$ cat src/rtl/gpc_popcount_seq.sv
// Popcount sequencer: feeds one 16-bit chunk per cycle through a single 16:5 GPC
// and accumulates the partial counts. Define GPC_SKIP_ZERO_EN to skip all-zero chunks.

module core (
  input  logic [15:0] x_i,
  output logic [4:0]  cnt_o
);
  always_comb begin
    cnt_o = '0;
    for (int b = 0; b < 16; b++) cnt_o = cnt_o + 5'(x_i[b]);
  end
endmodule

module gpc_popcount_seq #(
  parameter int NUM_CHUNKS = 4,
  parameter int SUM_W      = 7
) (
  input  logic                    clk,
  input  logic                    rst,
  input  logic                    in_valid,
  output logic                    in_ready,
  input  logic [16*NUM_CHUNKS-1:0] in_vec,
  output logic                    out_valid,
  input  logic                    out_ready,
  output logic [SUM_W-1:0]        out_count,
  output logic                    busy
);
  localparam int IDX_W = (NUM_CHUNKS > 1) ? $clog2(NUM_CHUNKS) : 1;

  if (NUM_CHUNKS < 1 || NUM_CHUNKS > 16) begin : g_bad_chunks
    $error("gpc_popcount_seq: NUM_CHUNKS must be in 1..16");
  end
  if ((1 << SUM_W) <= 16 * NUM_CHUNKS) begin : g_bad_sum_w
    $error("gpc_popcount_seq: SUM_W too narrow for 16*NUM_CHUNKS");
  end

  typedef enum logic [1:0] {S_IDLE, S_RUN, S_DONE} state_e;

  state_e                          state_q, state_d;
  logic [SUM_W-1:0]                acc_q, acc_d;
  logic [IDX_W-1:0]                idx_q, idx_d, idx_first, idx_next;
  logic [NUM_CHUNKS-1:0][15:0]     vec_q, vec_d, in_chunks;
  logic                            last, accept;
  logic [15:0]                     gpc_in;
  logic [4:0]                      gpc_cnt;

  assign in_chunks = in_vec;
  assign in_ready  = (state_q == S_IDLE) && !rst;
  assign accept    = in_valid && in_ready;
  assign out_valid = (state_q == S_DONE);
  assign out_count = acc_q;
  assign busy      = (state_q != S_IDLE);

  // GPC sees zeros outside RUN so it does not toggle on idle data
  assign gpc_in = (state_q == S_RUN) ? vec_q[idx_q] : 16'h0000;

  core u_core (.x_i(gpc_in), .cnt_o(gpc_cnt));

`ifdef GPC_SKIP_ZERO_EN
  logic [NUM_CHUNKS-1:0] mask_q, in_nz;

  always_comb begin
    idx_first = '0;
    idx_next  = idx_q;
    last      = 1'b1;
    in_nz     = '0;
    // descending scan so the lowest qualifying chunk wins
    for (int i = NUM_CHUNKS - 1; i >= 0; i--) begin
      in_nz[i] = |in_chunks[i];
      if (|in_chunks[i]) idx_first = IDX_W'(i);
      if (mask_q[i] && (IDX_W'(i) > idx_q)) begin
        idx_next = IDX_W'(i);
        last     = 1'b0;
      end
    end
  end

  always_ff @(posedge clk) begin
    if (rst)         mask_q <= '0;
    else if (accept) mask_q <= in_nz;
  end
`else
  assign idx_first = '0;
  assign idx_next  = idx_q + 1'b1;
  assign last      = (idx_q == IDX_W'(NUM_CHUNKS - 1));
`endif

  always_comb begin
    state_d = state_q;
    acc_d   = acc_q;
    idx_d   = idx_q;
    vec_d   = vec_q;
    case (state_q)
      S_IDLE: begin
        if (accept) begin
          vec_d   = in_chunks;
          acc_d   = '0;
          idx_d   = idx_first;
          state_d = S_RUN;
        end
      end
      S_RUN: begin
        acc_d = acc_q + SUM_W'(gpc_cnt);
        if (last) state_d = S_DONE;
        else      idx_d   = idx_next;
      end
      S_DONE: begin
        if (out_ready) state_d = S_IDLE;
      end
      default: state_d = S_IDLE;
    endcase
  end

  always_ff @(posedge clk) begin
    if (rst) begin
      state_q <= S_IDLE;
      acc_q   <= '0;
      idx_q   <= '0;
      vec_q   <= '0;
    end else begin
      state_q <= state_d;
      acc_q   <= acc_d;
      idx_q   <= idx_d;
      vec_q   <= vec_d;
    end
  end
endmodule

$ cat config.mk
export PLATFORM = ihp-sg13g2
export DESIGN_NAME = gpc_popcount_seq
export DESIGN_NICKNAME = d
export VERILOG_FILES = /design/src/rtl/gpc_popcount_seq.sv
export SDC_FILE = /design/constraint.sdc
export NUM_CORES = 1
export LEC_CHECK = 0
export ABC_AREA = 1
export BUFFER_PORTS_ARGS = -buffer_cell sg13g2_buf_2
export CAP_MARGIN = 20
export CORE_MARGIN = 24
export CORE_UTILIZATION = 35
export DETAILED_ROUTE_END_ITERATION = 8
export GPL_TIMING_DRIVEN = 0
export PLACE_DENSITY = 0.66
export SETUP_SLACK_MARGIN = 0.3
export SLEW_MARGIN = 30
export SYNTH_ARGS = -nofsm -noshare
export SYNTH_HDL_FRONTEND = slang
export SYNTH_SLANG_ARGS = --single-unit
export TNS_END_PERCENT = 100
$ cat constraint.sdc
create_clock -name clk -period 3.4 [get_ports clk]
set_input_delay 0.51 -clock clk [delete_from_list [all_inputs] [get_ports clk]]
set_output_delay 0.51 -clock clk [all_outputs]
set_load 0.03 [all_outputs]
* Yosys cells after proc, flatten, opt, wreduce, memory -nomap -nowiden *
Cells that the tools add are included.

cells by class
  add/subtract/negate cells = 17
  multiply operators = 0
  divide/modulo/power cells = 0
  $lt $le $gt $ge = 1
  equal/unequal tests = 7
  shift operators = 0
  multiplexer cells = 12
  bitwise logic cells = 0
  reductions and logical operators = 10

operator list
  cell                   count
  $add A5 B1 Y5          14
  $bmux W16 S2           1
  $mux W16               2
  $pmux W7 S2            1
  $mux W2                5
  $add A7 B5 Y7          1
  $mux W7                1
  $ne A2 B2 Y1 const B   3
  $pmux W2 S3            1
  $reduce_and A3 Y1      2
  $eq A2 B2 Y1 const B   2
  $pmux W2 S2            1
  $reduce_and A2 Y1      2
  $reduce_bool A2 Y1     2
  $lt A2 B3 Y1 const B   1
  $add A1 B1 Y2          1
  $add A2 B1 Y2 const B  1
  $eq A2 B1 Y1 const B   1
  $logic_and A1 B1 Y1    2
  $logic_not A2 Y1       1
  $ne A2 B1 Y1 const B   1
  $logic_not A1 Y1       1

word-level totals
  bits in registers = 75
  bits in latches = 0
  bits in writable memories = 0
  memory bits (read-only) = 0
  output and inout port bits = 10
  memories = 0

* Longest topological paths before layout *
Gate-level depths: netlist of run 1.

  word-level depth = 20
  gate-level depth with buffers = 39
  gate-level depth less buffers = 39

* Hierarchy *
A second synthesis of run 1 with hierarchy kept.

second synthesis, totals
  cell total of the unflattened synthesis = 521
  area total of the unflattened synthesis = 7,526.1 µm²

modules (own cells, without submodules)
  module            times used  cells an instance  area an instance (µm²)
  gpc_popcount_seq  1           436                6,713.2
  core              1           85                 812.9

* Worst setup path before layout of run 1 *
No wires, ideal clock.

  kind = reg2reg
  start = reg idx_q[0]
  end = reg acc_q[6], in the netlist out_count[6]
  arrival = 2,502 ps
  data required time = 3,281 ps
  slack = 780 ps
  cell stages (with the launch flop) = 34
  path through = dfrbpq_1 buf_8 nor2_1 nor2_1 nand2_1 nand2_2 nand3_1 nand2_2 nand2_2 nand2_1 nand2_2 or2_1 nand2_1 inv_1 nand2_2 nand3_1 nand2_2 inv_2 nand2_2 nand2_2 nand2_2 and2_1 xor2_1 nor2b_1 nor3_1 o21ai_1 nand2_2 nand2_2 nand2_2 nand2_2 nand2_2 nand2b_2 nand2_2 nor2_2

on the way
  cells in the longest elaborated chain, start to end = 20

RTL lines
  what                                RTL line  source
  start: declaration                  41        logic [IDX_W-1:0] idx_q, idx_d, idx_first, idx_next;
  start signal: assignment            123       idx_q <= idx_d;
  $bmux W16 S2 (*)                    55        assign gpc_in = (state_q == S_RUN) ? vec_q[idx_q] : 16'h0000;
  $mux W16 (implied by the code) (*)  55
  $mux W16 (*)                        55
  $add A1 B1 Y2                       10        for (int b = 0; b < 16; b++) cnt_o = cnt_o + 5'(x_i[b]);
  $add A5 B1 Y5 (13 in a row)         10
  $add A5 B1 Y5 (*)                   10
  $add A7 B5 Y7 (*)                   103       acc_d = acc_q + SUM_W'(gpc_cnt);
  $pmux W7 S2 (*)                     93        case (state_q)
  end signal: assignment              117       acc_q <= '0;
  end signal: assignment              122       acc_q <= acc_d;
  end: declaration                    40        logic [SUM_W-1:0] acc_q, acc_d;

Mark *: on every way between the ends. The rest lies on a longest branch, timed or not. The select of a mux whose other input is x is not followed.
A chain may end at the register's enable or synchronous reset.

* Final worst setup path of run 1 *
  start = reg idx_q[1]
  end = reg acc_q[6], in the netlist out_count[6]

Same word-level chain as after synthesis.

==> results of run 1 <==
-- worst max-delay path, delay by kind of cell (launching register included) --
family	cells	cell delay (ps)
compound gates	2	210
xor+xnor	1	120
buf+inv	6	440
flops	1	180
simple gates	24	1790
-- synth_stat cells, drive strengths merged --
| cell | number |
|---|---|
| dfrbpq | 75 |
| a221oi | 3 |
| nand3b | 2 |
| xnor2 | 3 |
| nand2 | 62 |
| buf | 32 |
| nor2b | 8 |
| mux2 | 1 |
| nor2 | 33 |
| nor3 | 6 |
| a21oi | 56 |
| and2 | 2 |
| a22oi | 9 |
| or3 | 1 |
| xor2 | 3 |
| tiehi | 1 |
| inv | 107 |
| o21ai | 88 |
| or2 | 1 |
| nand2b | 9 |
| nand3 | 73 |
-- layer usage --
layer	up-vias	track usage (%)
Metal1	2302	-
Metal2	1795	15.74
Metal3	74	10.45
Metal4	2	0
Metal5	-	0
-- power by group through the flow --
stage / combinational [W] / sequential [W] / clock [W]
final: 0.000262 / 0.00129 / 0.00101
after global routing: 0.000293 / 0.00129 / 0.00107
after CTS: 0.000248 / 0.00129 / 0.00103
after detailed placement: 0.000245 / 0.00130 / 0
after global placement: 0.000231 / 0.00130 / 0
after floorplan: 0.000162 / 0.00129 / 0
-- kinds of logic (layout without fill, tap and decap cells) --
group           count (synthesis)  in the layout
compound gates                156            156
other cells                     1             75
flops                          75             75
buf+inv                       139            290
mux                             1              1
simple gates                  197            197
xor+xnor                        6              6
-- metrics by stage --
step	power (W)	cell area (sq um)	hold slack, ps	instances	setup WS [ps]
global placement	0.001526	9134	282.8	726	495.1
finish	0.002560	10480	295.5	800	515.7
CTS	0.002561	10170	293.8	782	300.6
global route	0.002649	10480	302.5	800	307.2
floorplan	0.001452	8435	268.5	649	779.8
detailed placement	0.001541	9359	285.8	757	137.8
-- area by class of cell --
cell class / instances / area [sq um]
fillers: 1362 / 11590
tie cells: 75 / 544.3
plain buffers: 32 / 295.7
inverters: 107 / 598.8
repair buffers: 129 / 1159
clock inverters: 5 / 27.22
flip-flops and latches: 75 / 3676
clock buffers: 17 / 749.3
multi-input cells: 360 / 3433
-- worst max-delay path by stage --
stage | end | slack, ps | cells past startpoint
floorplan | out_count[6] | 780 | 33
global placement | out_count[6] | 500 | 33
detailed placement | out_count[6] | 140 | 29
CTS | out_count[6] | 300 | 36
global route | out_count[6] | 310 | 30
finish | out_count[6] | 520 | 33
-- registers in the layout, summed over array words and instances (netlist names) --
register	flops
out_count	7
idx_q	2
state_q	2
vec_q	64
-- timing repair --
item,4_1_cts,5_1_grt
hold endpoints to repair,0,0
pin swaps,3,36
setup buffers,3,18
resized for setup,6,33
setup endpoints to repair,3,5
-- layout by cell type (no fill, tap or decap), drive strengths merged --
master	n
mux2	1
o21ai	88
a21oi	56
a221oi	3
nand3	73
inv	112
nand2	62
dfrbpq	75
nor2	33
a22oi	9
nor2b	8
and2	2
or3	1
xnor2	3
nand2b	9
xor2	3
or2	1
tiehi	75
nand3b	2
nor3	6
buf	178
==> key figures, run 1 <==
Floorplanning
  • Floorplan row count: 39
  • Die ar.: around 39000 sq um
  • Core area: roughly 22000 sq um
  • Tap cells: 0
  • # IOs: between 70 and 80
  • Die X: 198.2 um
  • Initial Util: between 30% and 40%
  • Die Y-Extent: 198.2 um

Power and ir drop
  • Power Dens Cells: around 240 nW/um^2
  • Clock network fraction of design power: around 40%
  • Peak VDD IR: about 4.3 mV
  • Flop pwr share: between 50% and 60%
  • Combinational Power Share: between 10% and 20%
  • P_int: about 0.0021 W
  • Leak pwr: 777.8 nW
  • Sw Share: between 10% and 20%
  • Psw: just under 0.0005 W

CTS
  • Clk slew on worst S/H paths: roughly 30 ps
  • Root Driver: buf_8
  • Number of hold buffers added after cts: 0
  • CTS tree: built
  • CTS HTree Levels: 4
  • Clock buffer depth: 2
  • Clk sinks: 75
  • Clk Latency, worst-skew pair: ~310 ps
  • Clock buffer count from CTS: 17

STA
  • Worst-Margin Slew: 238.2 ps
  • Max Freq: around 350 MHz
  • Slew Limit Fails: 0
  • Setup skew after layout: a little under 20 ps
  • Final worst path period share: 84.83%
  • RSZ-0062 raised after global routing: no
  • Max-fanout violation count: 1
  • Rel. slew slack: between 90% and 100%
  • Setup-failing EPs final: 0
  • Post-route minimum period: about 2900 ps
  • Post-Route Setup TNS: 0 ps
  • Final hold vios: 0

Yosys
  • Complex-gate fraction of the synthesized area: a little under a fifth
  • Synth top area cells: dfrbpq_1 47%, o21ai_1 10%, nand3_1 8.4%, inv_1 7.1%, a21oi_1 5.7%
  • Post-synthesis xor/xnor area fraction: under 10%
  • Count of mapped cells out of synthesis: 575
  • Syn. warnings: 1
  • Post-synthesis mux area share: less than 1%
  • Syn_area_per_cell: 13.74 sq um
  • Largest family of logic cells by synthesized area: simple AND/OR/NAND/NOR gates
  • Synth Register Bits: between 70 and 80
  • Post-synth design cell area: between 7000 and 8000 sq um
  • Post-synth cell types: 31
  • Yosys top cell by area: dfrbpq_1
  • Sequential fraction of the synthesis area: roughly 47%
  • Post-synth top area share: between 40% and 50%
  • Post-synthesis simple-gate area fraction: between 20 and 25%

Cells and area
  • Fin util: between 40 and 50%
  • Nets: approximately 870
  • Ratio of cells with drive above 1 in the final layout: 22.13%
  • Area delta synth->final: 32.74%
  • Ant diodes: 0

Worst setup path
  • Worst reg2reg path depth: 33
  • CP dominant cell by count: nand2_2
  • CP Max Fanout: 8
  • WP data required: 3590 ps
  • Crit. End Element: flop
  • CP peak stage delay: between 150 and 200 ps
  • Worst R2R Start: idx_q[1]
  • RR Endpoint: out_count[6]
  • R2r setup slk: 520 ps
  • Crit-path slowest cell: dfrbpq_1
  • Crit path launch type: flop
  • CP Launch Point: idx_q[1]
  • Kind of critical path: flop to flop
  • CP arrival: approximately 3000 ps

Global route
  • Initial antenna violation count: 0
  • Largest net degree at the start of global routing: 17
  • Number of global-route vias before repair: about 4300
  • First-pass GRT wire length: approximately 28 mm
  • All-Layer GR Usage: between 6 and 7%
  • Total grt overflow: 0

Routing
  • Vias/cell: approximately 5.2
  • Metal4 WL: 650 um
  • Avg WL per Cell: between 20 and 25 um
  • Metal3 WL: around 8.3 mm
  • Metal2 WL: around 9.5 mm
  • Via count: 4173
  • DRC viols: 0
  • Final wirelength: between 15 and 20 mm
  • Pre-antenna DRT Iters: 4
  • DR top layer: Metal5
  • Detail Route Antenna Nets: 0
  • Starting DRT DRC Count: 221

Status
  • Violated checks: max-fanout violations
  • Status: complete, but fails checks

Hold path
  • Hold Crit Start: vec_q[32]
  • Hold EP: vec_q[32]
  • Hold Path Stages: 2
  • Worst hold path type: flop to flop

Run
  • Max Cap Viol: 0

Placed design
  • Gpl congestion: 0.5103
  • PortBufs: 77
  • Dpl hpwl: 14.76 mm
(Power assumes the default switching activity.)
==> run 2: changes to the inputs <==
--- a/config.mk
+++ b/config.mk
@@ -12,7 +12,7 @@
 export CORE_UTILIZATION = 35
 export DETAILED_ROUTE_END_ITERATION = 8
 export GPL_TIMING_DRIVEN = 0
-export PLACE_DENSITY = 0.66
+export PLACE_DENSITY = 0.68
 export SETUP_SLACK_MARGIN = 0.3
 export SLEW_MARGIN = 30
 export SYNTH_ARGS = -nofsm -noshare
==> constraint.sdc (replaced) <==
create_clock -name clk -period 2.45 [get_ports clk]
set_input_delay 0.3675 -clock clk [delete_from_list [all_inputs] [get_ports clk]]
set_output_delay 0.3675 -clock clk [all_outputs]
set_load 0.03 [all_outputs]
==> run 2 against run 1 <==
  * Register-to-register slack worse by 1100 ps
  * The run ends with max-fanout violations, negative setup slack unresolved
  * Critical endpoint is now out_count[5]
  * Cell count up 6.0%
  * Largest power group unchanged
  * Critical path depth down 4
  * Die area unchanged
==> key figures, run 2 (synthesized netlist as in run 1, its figures left out) <==
STA
  • Max-fanout violation count: 1 (unchanged)
  • Rel. slew slack: 90.31% (-0.19 points)
  • Slew Limit Fails: 0 (unchanged)
  • Worst-Margin Slew: 242.8 ps (+4.649 ps)
  • Final worst path period share: 122.5% (+38 points)
  • Hold WS: 243.8 ps (-51.77 ps)
  • Post-route minimum period: 3001 ps (+116.9 ps)
  • RSZ-0062 raised after global routing: yes
  • Setup skew after layout: 4.457 ps (-15.14 ps)
  • Final hold vios: 0 (unchanged)
  • Setup-failing EPs final: 7 (+7)
  • Setup WS post-layout: -551.2 ps (-1067 ps)
  • Max Freq: 333.2 MHz (-3.9%)

Placed design
  • PortBufs: 77 (unchanged)
  • Placed inst area: 9395 sq um (+0.39%)
  • Gpl congestion: 0.4871 (-4.5%)
  • Placed insts: 757 (unchanged)
  • Dpl hpwl: 14.76 mm (about the same)

Run
  • Max Cap Viol: 0 (unchanged)

Cells and area
  • Area delta synth->final: 38.89%
  • Max reg flops: 64 (unchanged)
  • Design Area, Final: 10970 sq um (+4.6%)
  • Fillcell total: 1350 (-0.88%)
  • Fin util: 49.69% (+2.2 points)
  • Largest reg by FF count: vec_q
  • Most frequent cells in the layout: 112 x buf_1, 103 x inv_1, 88 x o21ai_1, 88 x buf_2, 75 x tiehi
  • Finished Layout Cells: 848 (+6.0%)
  • Most common library cell in the layout ignoring fill and taps: buf_1
  • Nets: 903 (+4.4%)
  • Ratio of cells with drive above 1 in the final layout: 23.70% (+1.6 points)
  • Ant diodes: 0 (unchanged)

CTS
  • Number of hold buffers added after cts: 0 (unchanged)
  • Clk slew on worst S/H paths: 30 ps (about the same)
  • Clock buffer count from CTS: 17 (unchanged)
  • CTS tree: built
  • Clk Latency, worst-skew pair: 300 ps (about the same)
  • Clk sinks: 75 (unchanged)
  • CTS HTree Levels: 4 (unchanged)
  • Clock buffer depth: 2 (unchanged)
  • Root Driver: buf_8

Global route
  • Initial antenna violation count: 0 (unchanged)
  • All-Layer GR Usage: 6.657% (+0.25 points)
  • Total grt overflow: 0 (unchanged)
  • Number of global-route vias before repair: 4403 (+3.5%)
  • First-pass GRT wire length: 29.16 mm (+4.4%)
  • Largest net degree at the start of global routing: 17 (unchanged)

Floorplanning
  • Core area: 22080 sq um (unchanged)
  • Die ar.: 39290 sq um (unchanged)
  • Tap cells: 0 (unchanged)
  • Die X: 198.2 um (unchanged)
  • Die Y-Extent: 198.2 um (unchanged)
  • Initial Util: 35.77% (unchanged)
  • Floorplan row count: 39 (unchanged)
  • # IOs: 78 (unchanged)

Worst setup path
  • CP peak stage delay: 250 ps (+70 ps)
  • Crit path launch type: flop
  • CP Max Fanout: 5 (-3)
  • WP data required: 2610 ps (-980 ps)
  • Crit. End Element: flop
  • Kind of critical path: flop to flop
  • CP arrival: 3160 ps (+90 ps)
  • Crit-path slowest cell: o21ai_1

Power and ir drop
  • Flop pwr share: 48.7% (-1.6 points)
  • Peak VDD IR: 7.411 mV (+74%)
  • Psw: 0.0007113 W (+48%)
  • Combinational Power Share: 10.9% (+0.7 points)
  • Leak pwr: 752.3 nW (-3.3%)
  • P_int: 0.002950 W (+42%)
  • Clock network fraction of design power: 40.4% (+0.9 points)
  • Power Dens Cells: 333.8 nW/um^2 (+37%)
  • Sw Share: 19.43% (+0.66 points)

Status
  • Status: complete, but fails checks
  • Violated checks: max-fanout violations, negative setup slack

Routing
  • Starting DRT DRC Count: 267 (+21%)
  • DRC viols: 0 (unchanged)
  • Detail Route Antenna Nets: 0 (unchanged)
  • Pre-antenna DRT Iters: 5 (+1)
  • Final wirelength: 19.52 mm (+6.0%)
  • Vias/cell: 5.269 (+1.0%)
  • Avg WL per Cell: 23.02 um (about the same)
  • Via count: 4468 (+7.1%)

Hold path
  • Worst hold path type: primary input to flop
==> run 2: cell count changes in the layout (fill, tap and decap cells not counted), sizes merged <==
cell,change
buf,+48
==> run 2: final cells by class <==
cell class	instances	area (sq um)	area share (%)
tie cells	75	544.3	4.962
clock buffers	27	821.9	7.493
repair buffers	167	1471	13.41
multi-input cells	360	3495	31.86
plain buffers	32	304.8	2.779
flip-flops and latches	75	3678	33.53
clock inverters	5	27.22	0.2481
inverters	107	627.8	5.723
==> run 2: power by group through the flow <==
stage	Combinational (W)	Sequential [W]	Clock (W)
after floorplan	0.000226	0.00179	0
after global placement	0.000321	0.00180	0
after detailed placement	0.000341	0.00180	0
after CTS	0.000380	0.00178	0.00150
after global routing	0.000442	0.00179	0.00155
final	0.000400	0.00178	0.00148
==> run 2: final timing paths <==
check / cells after the start / start / to / slack (ps)
worst max-delay path: 29 / idx_q[1] / out_count[5] / -550
worst min-delay path: 3 / in_vec[9] / vec_q[9] / 240
worst max register to register: 29 / idx_q[1] / out_count[5] / -550
worst min register to register: 2 / vec_q[47] / vec_q[47] / 290
==> run 2: worst max-delay path, delay by kind of cell (launching register included) <==
family / cells / cell delay, ps
and+or+nand+nor: 17 / 1460
DFF: 1 / 190
AOI/OAI and AO/OA: 6 / 700
xor gates and xnor gates: 1 / 200
buffers and inverters: 5 / 300
==> run 2: what timing repair did <==
item,4_1_cts,5_1_grt
endpoints found under the setup margin,7,7
hold endpoints to repair,0,0
pin swaps,32,32
resized for setup,45,15
setup buffers,49,10
==> run 2: stage by stage <==
step / worst slack (ps) / total power (W) / setup TNS (ps)
final: -551.2 / 0.003662 / -3051
after CTS: -364.4 / 0.003665 / -1738
after global routing: -770.9 / 0.003777 / -4332
after global placement: -388.8 / 0.002118 / -1420
after detailed placement: -842.8 / 0.002140 / -4318
after floorplan: -90.16 / 0.002017 / -155.3
==> run 2: layer usage <==
layer   share of wire, %  global-route usage, %  routed length, um  up-vias
Metal5              0.16                      0                 31        -
Metal4               5.0                 0.3060                978        6
Metal3                42                  10.15               8120      146
Metal2                53                  16.97              10390     1924
Metal1                 -                      -                  -     2392
